==> config.mk <==
export PLATFORM = asap7
export DESIGN_NAME = sign_ext_top_flat
export DESIGN_NICKNAME = d
export VERILOG_FILES = /design/src/rtl/sign_ext_pkg.sv /design/src/rtl/sign_ext_top_if.sv /design/src/rtl/sign_ext.sv /design/src/rtl/sign_ext_top.sv /design/src/flat_wrapper.sv
export SDC_FILE = /design/constraint.sdc
export NUM_CORES = 1
export LEC_CHECK = 0
export BUFFER_PORTS_ARGS = -buffer_cell BUFx2_ASAP7_75t_R
export CORE_MARGIN = 1.2
export CORE_UTILIZATION = 44
export CORNER = BC
export DETAILED_ROUTE_END_ITERATION = 8
export GPL_TIMING_DRIVEN = 0
export PLACE_DENSITY = 0.72
export SYNTH_ARGS = -nofsm -noshare
export SYNTH_HDL_FRONTEND = slang
export SYNTH_HIERARCHICAL = 1
export SYNTH_MINIMUM_KEEP_SIZE = 0
export SYNTH_SLANG_ARGS = --single-unit
==> constraint.sdc <==
# times in ps, capacitances in fF
create_clock -name clk -period 80 [get_ports clk]
set_input_delay 8 -clock clk [delete_from_list [all_inputs] [get_ports clk]]
set_output_delay 8 -clock clk [all_outputs]
set_load 2 [all_outputs]
==> src/rtl/sign_ext_pkg.sv <==
// ==========================================================================
// sign_ext_pkg : lane widths and vector types shared by the sign extender
// Rev 1.0
// ==========================================================================
`default_nettype none

package sign_ext_pkg;

  localparam int A_IN_W  = 8;
  localparam int A_OUT_W = 16;
  localparam int B_IN_W  = 16;
  localparam int B_OUT_W = 32;

  typedef logic [A_IN_W-1:0]  a_in_t;
  typedef logic [A_OUT_W-1:0] a_out_t;
  typedef logic [B_IN_W-1:0]  b_in_t;
  typedef logic [B_OUT_W-1:0] b_out_t;

endpackage

`default_nettype wire

==> src/rtl/sign_ext_top_if.sv <==
// ==========================================================================
// sign_ext_top_if : operand/result bundle for both lanes (zext optional)
// Rev 1.0
// ==========================================================================
`default_nettype none

interface sign_ext_top_if;
  import sign_ext_pkg::*;

  a_in_t  in_8;
  b_in_t  in_16;
  a_out_t out_8_16;
  b_out_t out_16_32;
`ifdef SIGN_EXT_TOP_ZERO_EXT_EN
  logic   zext;
`endif

  modport master (
    output in_8,
    output in_16,
`ifdef SIGN_EXT_TOP_ZERO_EXT_EN
    output zext,
`endif
    input  out_8_16,
    input  out_16_32
  );

  modport slave (
    input  in_8,
    input  in_16,
`ifdef SIGN_EXT_TOP_ZERO_EXT_EN
    input  zext,
`endif
    output out_8_16,
    output out_16_32
  );

endinterface

`default_nettype wire

==> src/rtl/sign_ext.sv <==
// ==========================================================================
// sign_ext : combinational IN_W -> OUT_W widening (zext when enabled)
// Rev 1.0
// ==========================================================================
`default_nettype none

module sign_ext #(
  parameter int IN_W  = 8,
  parameter int OUT_W = 16
) (
  input  logic [IN_W-1:0]  din,
`ifdef SIGN_EXT_TOP_ZERO_EXT_EN
  input  logic             zext,
`endif
  output logic [OUT_W-1:0] dout
);

  logic fill;

`ifdef SIGN_EXT_TOP_ZERO_EXT_EN
  assign fill = din[IN_W-1] & ~zext;
`else
  assign fill = din[IN_W-1];
`endif

  generate
    if (OUT_W > IN_W) begin : g_widen
      assign dout = {{(OUT_W-IN_W){fill}}, din};
    end else begin : g_bad_width
      // A non-widening instance is a configuration error, not a silent truncation.
      $error("sign_ext: OUT_W must exceed IN_W");
      assign dout = '0;
    end
  endgenerate

endmodule

`default_nettype wire

==> src/rtl/sign_ext_top.sv <==
// ==========================================================================
// sign_ext_top : dual-lane registered sign extender (8->16, 16->32)
// Optional zero-extend select via macro SIGN_EXT_TOP_ZERO_EXT_EN. Rev 1.0
// ==========================================================================
`default_nettype none

module sign_ext_top
  import sign_ext_pkg::*;
(
  input  logic          clk,
  input  logic          rst,
  sign_ext_top_if.slave bus
);

  a_out_t ext_a;
  b_out_t ext_b;
  a_out_t out_a_q;
  b_out_t out_b_q;

  sign_ext #(.IN_W(A_IN_W), .OUT_W(A_OUT_W)) u_lane_a (
    .din  (bus.in_8),
`ifdef SIGN_EXT_TOP_ZERO_EXT_EN
    .zext (bus.zext),
`endif
    .dout (ext_a)
  );

  sign_ext #(.IN_W(B_IN_W), .OUT_W(B_OUT_W)) u_lane_b (
    .din  (bus.in_16),
`ifdef SIGN_EXT_TOP_ZERO_EXT_EN
    .zext (bus.zext),
`endif
    .dout (ext_b)
  );

  // Reset wins over sampling, so the operand present at a reset edge is dropped.
  always_ff @(posedge clk) begin
    if (rst) begin
      out_a_q <= '0;
      out_b_q <= '0;
    end else begin
      out_a_q <= ext_a;
      out_b_q <= ext_b;
    end
  end

  assign bus.out_8_16  = out_a_q;
  assign bus.out_16_32 = out_b_q;

endmodule

`default_nettype wire

==> src/flat_wrapper.sv <==
// flat-port wrapper written by rule: the top's interface ports become plain ports
module sign_ext_top_flat import sign_ext_pkg::*;
  (clk, rst, bus_in_8, bus_in_16, bus_out_8_16, bus_out_16_32);
  sign_ext_top_if bus_i ();
  input  logic clk;
  input  logic rst;
  input wire logic [$bits(bus_i.in_8)-1:0] bus_in_8;
  input wire logic [$bits(bus_i.in_16)-1:0] bus_in_16;
  output wire logic [$bits(bus_i.out_8_16)-1:0] bus_out_8_16;
  output wire logic [$bits(bus_i.out_16_32)-1:0] bus_out_16_32;
  assign bus_i.in_8 = bus_in_8;
  assign bus_i.in_16 = bus_in_16;
  assign bus_out_8_16 = bus_i.out_8_16;
  assign bus_out_16_32 = bus_i.out_16_32;
  sign_ext_top u_core (.clk(clk), .rst(rst), .bus(bus_i));
endmodule
==> results of run 1 <==
stage by stage:
| step | instances | worst slack [ps] | TNS [ps] | utilization | area, µm² |
|---|---|---|---|---|---|
| floorplan | 198 | 9.893 | 0 | - | 26.00 |
| global placement | 301 | -9.994 | -187.7 | 0.5611 | 31.14 |
| detailed placement | 301 | -9.893 | -187.8 | 0.5611 | 31.14 |
| CTS | 376 | -30.03 | -1375 | 0.6738 | 37.40 |
| global route | 379 | -36.82 | -1611 | 0.6777 | 37.62 |
| finish | 379 | -30.14 | -1323 | 0.6777 | 37.62 |
path summary, 6_finish.rpt:
kind	from	endpoint	slack [ps]	cells past startpoint
worst max-delay path	u_core/bus.out_16_32[4]$_SDFF_PP0_	bus_out_16_32[4]	-30	2
worst min-delay path	bus_in_16[15]	u_core/bus.out_16_32[24]$_SDFF_PP0_	7	3
logic make-up after synthesis:
kind of cell,synth area share
flip-flops,0.5384
AND/OR/NAND/NOR,0.2064
buffers and inverters,0.2552
sequential cells by signal (all words and copies together), names as in the netlist:
register / count
u_core/bus.out_16_32: 32
u_core/bus.out_8_16: 16
worst max-delay path, cell delays in order (launching register included):
cell	delay, ps
DFFHQNx1	41
INVx1	7
BUFx3	14
layout by cell type (no fill, tap or decap):
| master | instances |
|---|---|
| DFFHQNx1 | 48 |
| INVx3 | 1 |
| INVx1 | 48 |
| BUFx12f | 3 |
| AND2x4 | 20 |
| BUFx4f | 2 |
| AND2x2 | 28 |
| BUFx2 | 125 |
| BUFx3 | 50 |
layer usage:
layer  global-route usage  vias up
M7                      0        -
M6                      0        0
M5                0.02386        0
M4                0.03710       34
M3                 0.1139       93
M2                 0.1023      721
M1                      -      744
repair_timing:
| item | in CTS | in global routing |
|---|---|---|
| gates resized for setup | 48 | 0 |
| endpoints found under the setup margin | 48 | 48 |
| hold endpoints to repair | 48 | 3 |
| hold buffers | 68 | 3 |
final cells by class:
type / instances / area [µm²] / share of cell area
Sequential cell: 48 / 14.00 / 0.3721
Timing Repair Buffer: 120 / 9.448 / 0.2512
Multi-Input combinational cell: 48 / 5.365 / 0.1426
Buffer: 53 / 4.461 / 0.1186
Inverter: 49 / 2.172 / 0.05775
Tap cell: 54 / 1.575 / 0.04186
Clock buffer: 7 / 0.5978 / 0.01589
power breakdown:
group | internal (W) | total (W) | switching, W | leakage, nW
Sequential | 0.000928 | 0.000942 | 0.0000137 | 7.66
Clock | 0.000145 | 0.000413 | 0.000268 | 0.391
Combinational | 0.000234 | 0.000361 | 0.000128 | 16.4
Total | 0.00131 | 0.00172 | 0.000409 | 24.4
==> results.md, run 1 <==
* Status: finished with violations
* Failing checks: negative setup slack
* Clock Root Buffer: BUFx2
* Vias/cell at 4.201
* Detailed Route Iter0 Violations at 13
* Vias in the first global route at 1661
* Post-route DRC violation count at 0
* Starting density of the core at 0.4683
* Setup CP Type: flip-flop to primary output
* Pins over their slew limit at 0
* DR top layer: M5
* Fillers at 276
* Clock H-tree levels at 2
* CTS Buf Count at 5
* Hold Worst Slack at 7.018 ps
* Die ar. at 101.7 µm²
* Net Count, Synth at 224
* Dominant cell type by area after synthesis: DFFHQNx1
* Row count at 27
* Least-Margin Pin Slew at 40.45 ps
* Largest net degree at the start of global routing at 18
* WL M3 at 197 µm
* Mapped cell area at 26.00 µm²
* Crit path capture type: primary output
* DRT Pass-1 Iters at 3
* Wl on M2 at 152 µm
* Final Hold Vio Count at 0
* Crit start category: flip-flop
* Static Leak at 24.43 nW
* WL per Instance at 1.137 µm
* WL M4 at 54 µm
* Detailed Place HPWL at 278.3 µm
* First-pass GRT wire length at 720 µm
* Die H at 10.09 µm
* Share of layout cells above drive strength 1 at 0.7046
* CTS tree: built
* Worst EP required at 72 ps
* TritonCTS Sinks at 48
* Post-synthesis sequential area ratio at 0.5384
* Maximum root-to-sink buffer count at 2
* Gpl congestion at 0.4942
* Dominant synthesized flop cell: DFFHQNx1
* Power Density at 45630 nW/µm²
* Die Wd at 10.09 µm
* Vias at 1592
* Slew HR at 0.8736
* Worst path arrival time at 102 ps
* RSZ-0062 raised after global routing: true
* GRT overflow at 0
* Routed wire length at 431 µm
* F_max at 9080 MHz
* Area Growth Syn to Fin at 44.70%
* Antenna diodes at 0
* Critical path peak fanout at 1
* Yosys cell types at 8
* Buffers added on ports at 49
* Core Area at 55.51 µm²
* Top cells by area, synth: DFFHQNx1, BUFx2, AND2x4, AND2x2, INVx1
* Final nets at 351
* Routed Antenna Nets at 0
* Setup slack after layout at -30.14 ps
* MaxCap Viol Count at 0
* Hold Crit Class: input pin to flip-flop
* Synth top cells by count: BUFx2, DFFHQNx1, INVx1, AND2x2, AND2x4
* Clock-pin slew on the worst setup and hold paths at 29 ps
* #FFs+latches synth at 48
* Total track usage at 0.05647
* Syn_area_per_cell at 0.1313 µm²
* Synth async-reset ratio at 0
* Setup Buffers After CTS at 0
* Final setup violation count at 48
* Total power at 0.001716 W
* Synth Warn # at 35
* Period Utilization, post-route at 1.377
* Period minus WS final at 110.1 ps
* Cells after synthesis at 198
* # IOs at 74
* Synth top area share at 0.5384
* Max VDD drop at 0.01135 V
Power figures use the tool's default switching activity.
==> run 2, diff against run 1 <==
--- a/config.mk
+++ b/config.mk
@@ -7,11 +7,11 @@
 export LEC_CHECK = 0
 export BUFFER_PORTS_ARGS = -buffer_cell BUFx2_ASAP7_75t_R
 export CORE_MARGIN = 1.2
-export CORE_UTILIZATION = 44
+export CORE_UTILIZATION = 51
 export CORNER = BC
 export DETAILED_ROUTE_END_ITERATION = 8
 export GPL_TIMING_DRIVEN = 0
-export PLACE_DENSITY = 0.72
+export PLACE_DENSITY = 0.82
 export SYNTH_ARGS = -nofsm -noshare
 export SYNTH_HDL_FRONTEND = slang
 export SYNTH_HIERARCHICAL = 1
==> run 2 against run 1 <==
The run still ends with negative setup slack unresolved. Die area shrank 11%. Clock power about the same. Sequential power about the same. Final area shrank 0.31%. Routed wire length up 7.9%. Critical path depth stayed put. Via count grew 1.9%. Power up 0.14%. Core utilization is 11 points higher. Critical path type unchanged. Largest cell class unchanged.
==> results.md, run 2 (synthesized netlist as in run 1, its figures left out) <==
* Status: finished with violations
* Failing checks: negative setup slack
* GRT overflow at 0
* Routed wire length at 465 µm
* Crit path capture type: primary output
* Final nets at 351
* Clock-pin slew on the worst setup and hold paths at 30 ps
* Clock Root Buffer: BUFx2
* Final setup violation count at 48
* Vias/cell at 4.325
* Period minus WS final at 110.7 ps
* Max reg flops at 32
* CTS tree: built
* Setup CP Type: flip-flop to primary output
* Final Hold Vio Count at 0
* Least-Margin Pin Slew at 38.91 ps
* Die ar. at 90.99 µm²
* First-pass GRT wire length at 734 µm
* Total power at 0.001719 W
* Static Leak at 24.42 nW
* Setup Buffers After CTS at 0
* Hold path cells at 3
* Commonest non-fill, non-tap cells in the layout: BUFx2, BUFx3, INVx1, DFFHQNx1, AND2x2
* Row count at 25
* Detailed Place HPWL at 285 µm
* DRT Pass-1 Iters at 3
* Starting density of the core at 0.5444
* Total track usage at 0.06600
* Post-Place Cells at 297
* Critical path peak fanout at 1
* Detailed Route Iter0 Violations at 25
* Hold Crit Start: bus_in_16[15]
* Hold Worst Slack at 6.393 ps
* CTS Buf Count at 5
* Power Density at 45830 nW/µm²
* RSZ-0062 raised after global routing: true
* Pins over their slew limit at 0
* F_max at 9037 MHz
* Worst Hold End: u_core/bus.out_16_32[15]$_SDFF_PP0_
* WL per Instance at 1.240 µm
* Die H at 9.539 µm
* Vias at 1622
* Worst EP required at 72 ps
* Gpl congestion at 0.4918
* MaxCap Viol Count at 0
* Post-layout util at 0.7853
* Share of layout cells above drive strength 1 at 0.7046
* TritonCTS Sinks at 48
* Clock H-tree levels at 2
* # IOs at 74
* Most common cell after layout, fill and taps aside: BUFx2
* Period Utilization, post-route at 1.383
* Setup WS pre-CTS at -10.24 ps
* Area Growth Syn to Fin at 44.25%
* Die Wd at 9.539 µm
* Core Area at 47.75 µm²
* Max VDD drop at 0.01329 V
* Routed Antenna Nets at 0
* Setup slack after layout at -30.65 ps
* Vias in the first global route at 1679
* Crit start category: flip-flop
* Antenna diodes at 0
* Maximum root-to-sink buffer count at 2
* Post-Layout Cell Count at 375
* Worst path arrival time at 103 ps
* Post-route DRC violation count at 0
* Buffers added on ports at 49
* Hold Crit Class: input pin to flip-flop
* Largest net degree at the start of global routing at 18
* Slew HR at 0.8784
[run 2: cell counts in the layout (fill, tap and decap cells not counted)]
No cell type changed its count.
[run 2: final cells by class]
| type | instances | area, µm² |
|---|---|---|
| buffer | 53 | 4.461 |
| clock buffer | 7 | 0.5978 |
| fill | 210 | 10.25 |
| inverter | 49 | 2.172 |
| multi-input combinational | 48 | 5.365 |
| sequential | 48 | 14.00 |
| tap | 50 | 1.458 |
| timing repair buffer | 120 | 9.448 |
[run 2: through the flow]
stage,cell area [µm²],TNS (ps)
detailed placement,31.03,-192.5
floorplan,26.00,0
global placement,31.03,-177.7
finish,37.50,-1324
global route,37.50,-1603
CTS,37.21,-1374
[run 2: worst max path at each step]
stage | from | endpoint | slack [ps] | cells past startpoint
2_1_floorplan | rst | u_core/bus.out_16_32[24]$_SDFF_PP0_ | 10 | 4
3_3_place_gp | rst | u_core/bus.out_8_16[11]$_SDFF_PP0_ | -9 | 5
3_5_place_dp | rst | u_core/bus.out_16_32[28]$_SDFF_PP0_ | -10 | 5
4_1_cts | u_core/bus.out_16_32[10]$_SDFF_PP0_ | bus_out_16_32[10] | -31 | 2
5_1_grt | u_core/bus.out_16_32[7]$_SDFF_PP0_ | bus_out_16_32[7] | -36 | 2
6_report | u_core/bus.out_16_32[5]$_SDFF_PP0_ | bus_out_16_32[5] | -31 | 2
[run 2: per-layer routing]
metal / wire [µm] / track usage / up-vias
M7: 0 / 0 / -
M1: - / - / 744
M2: 148 / 0.1020 / 753
M4: 62 / 0.04840 / 32
M6: 0 / 0 / 0
M5: 26 / 0.03181 / 0
M3: 228 / 0.1408 / 93
[run 2: where the power goes]
group	internal (W)	switching [W]
combinational	0.000234	0.000131
sequential	0.000928	0.0000135
clock	0.000145	0.000267
[run 2: worst max-delay path, stage by stage, from the launching register on]
cell and delay, ps:
DFFHQNx1 40, INVx1 7, BUFx3 14
[run 2: what timing repair did]
action | 4_1_cts | 5_1_grt
pin swaps | 0 | 0
endpoints found under the hold margin | 48 | 4
hold buffers | 67 | 4
resized for setup | 48 | 0
endpoints found under the setup margin | 48 | 48
==> run 3, diff against run 2 <==
--- a/config.mk
+++ b/config.mk
@@ -6,12 +6,14 @@
 export NUM_CORES = 1
 export LEC_CHECK = 0
 export BUFFER_PORTS_ARGS = -buffer_cell BUFx2_ASAP7_75t_R
+export CELL_PAD_IN_SITES_DETAIL_PLACEMENT = 1
+export CELL_PAD_IN_SITES_GLOBAL_PLACEMENT = 1
 export CORE_MARGIN = 1.2
-export CORE_UTILIZATION = 51
+export CORE_UTILIZATION = 39
 export CORNER = BC
 export DETAILED_ROUTE_END_ITERATION = 8
 export GPL_TIMING_DRIVEN = 0
-export PLACE_DENSITY = 0.82
+export PLACE_DENSITY_LB_ADDON = 0.1
 export SYNTH_ARGS = -nofsm -noshare
 export SYNTH_HDL_FRONTEND = slang
 export SYNTH_HIERARCHICAL = 1
==> run 3 against run 2 <==
The flow still finishes with violations (negative setup slack). Power grew 2.1%. Die area is 23% higher. Routed wire length grew 2.2%. Global-route usage fell by 1.0 points. Combinational power fell by 1%. Highest routed layer unchanged. Critical path depth is the same. Sequential power hardly changed. Via count up 2.5%. Hold slack worse by 4.2 ps. Core utilization is 19 points lower.
==> results.md, run 3 (synthesized netlist as in run 1, its figures left out) <==
* Status: finished with violations
* Failing checks: negative setup slack
* First-pass GRT wire length at 767 µm
* Final setup violation count at 48
* Worst path cell trace: INVx1, BUFx3
* Setup total negative slack at -1324 ps
* Slowest CP cell: DFFHQNx1
* Setup CP Type: flip-flop to primary output
* Slowest stage delay, CP at 41 ps
* # IOs at 74
* Row count at 29
* Crit start category: flip-flop
* Setup Buffers After CTS at 0
* Power Density at 46680 nW/µm²
* Vias at 1663
* Detailed Place HPWL at 297.1 µm
* Maximum root-to-sink buffer count at 2
* Buffers added on ports at 49
* Kind of cell adding the most delay to the critical path: flip-flops
* WL per Instance at 1.250 µm
* Critical path peak fanout at 1
* Hold Crit Class: input pin to flip-flop
* Period Utilization, post-route at 1.377
* CTS Buf Count at 5
* Clock-pin slew on the worst setup and hold paths at 28 ps
* Vias in the first global route at 1724
* Detailed Route Iter0 Violations at 0
* Static Leak at 24.39 nW
* MaxCap Viol Count at 0
* Vias/cell at 4.376
* Final Hold Vio Count at 0
* Slew HR at 0.8697
* Antenna diodes at 0
* Commonest non-fill, non-tap cells in the layout: BUFx2, BUFx3, INVx1, DFFHQNx1, AND2x2
* Die H at 10.56 µm
* Share of layout cells above drive strength 1 at 0.7019
* Buffers plus inverters on the worst setup path at 2
* Core Area at 63.42 µm²
* Total track usage at 0.05582
* Pins over their slew limit at 0
* Final nets at 348
* Post-route DRC violation count at 0
* Most common cell after layout, fill and taps aside: BUFx2
* Die ar. at 111.6 µm²
* Routed wire length at 475 µm
* Area Growth Syn to Fin at 44.59%
* Max reg flops at 32
* Max VDD drop at 0.01186 V
* Hold Worst Slack at 2.181 ps
* RSZ-0062 raised after global routing: true
* Post-Layout Cell Count at 380
* Gpl congestion at 0.4895
* Die Wd at 10.56 µm
* Hold path cells at 4
* Largest net degree at the start of global routing at 18
* GRT overflow at 0
* Post-Place Cells at 305
* Crit path capture type: primary output
* CTS tree: built
* Worst EP required at 72 ps
* Period minus WS final at 110.2 ps
* Routed Antenna Nets at 0
* Hold Crit Start: bus_in_16[2]
* Worst Hold End: u_core/bus.out_16_32[2]$_SDFF_PP0_
* DRT Pass-1 Iters at 1
* F_max at 9078 MHz
* TritonCTS Sinks at 48
* Worst path arrival time at 102 ps
* Fillers at 490
* Starting density of the core at 0.4099
* Least-Margin Pin Slew at 41.71 ps
* Clock H-tree levels at 2
* Setup slack after layout at -30.15 ps
* Clock Root Buffer: BUFx2
-- run 3: what timing repair did --
| item | 4_1_cts | 5_1_grt |
|---|---|---|
| setup endpoints to repair | 48 | 48 |
| hold endpoints to repair | 48 | 0 |
| hold buffers | 68 | 0 |
| resized for setup | 48 | 0 |
| pin swaps | 0 | 0 |
-- run 3: final cells by class --
cell class	count	area, µm²	share of cell area
clock buffer	7	0.6707	0.01784
tap	58	1.691	0.04500
timing repair buffer	117	9.229	0.2455
sequential	48	14.00	0.3724
buffer	53	4.461	0.1187
inverter	49	2.172	0.05780
multi-input combinational	48	5.365	0.1427
-- run 3: worst max-delay path by stage --
stage	to	cells after the start	start
finish	bus_out_16_32[5]	2	u_core/bus.out_16_32[5]$_SDFF_PP0_
global route	bus_out_16_32[5]	2	u_core/bus.out_16_32[5]$_SDFF_PP0_
CTS	bus_out_16_32[17]	2	u_core/bus.out_16_32[17]$_SDFF_PP0_
detailed placement	u_core/bus.out_16_32[29]$_SDFF_PP0_	5	rst
global placement	u_core/bus.out_16_32[24]$_SDFF_PP0_	5	rst
floorplan	u_core/bus.out_16_32[24]$_SDFF_PP0_	4	rst
-- run 3: worst min-delay path: cells and delay by family --
kind                   cells  cell delay, ps
buffers and inverters      3              34
AND/OR/NAND/NOR            1              13
-- run 3: report_power, final --
part | internal (W) | switching [W]
Clock | 0.000186 | 0.000267
Combinational | 0.000231 | 0.000129
Sequential | 0.000928 | 0.0000138
Total | 0.00135 | 0.000409
-- run 3: layer usage --
metal,wire (µm),track usage,vias to the layer above
M1,-,-,738
M2,165,0.09344,794
M3,227,0.1175,91
M4,53,0.03667,40
M5,29,0.02485,0
M6,0,0,0
M7,0,0,-
-- run 3: through the flow --
step	area (µm²)	setup slack, ps	utilization	total power (W)
2_1_floorplan	26.00	9.893	-	0.001170
3_3_place_gp	31.26	-9.385	0.4929	0.001234
3_5_place_dp	31.26	-9.502	0.4929	0.001236
4_1_cts	37.59	-31.06	0.5926	0.001770
5_1_grt	37.59	-35.98	0.5926	0.001808
6_report	37.59	-30.15	0.5926	0.001755
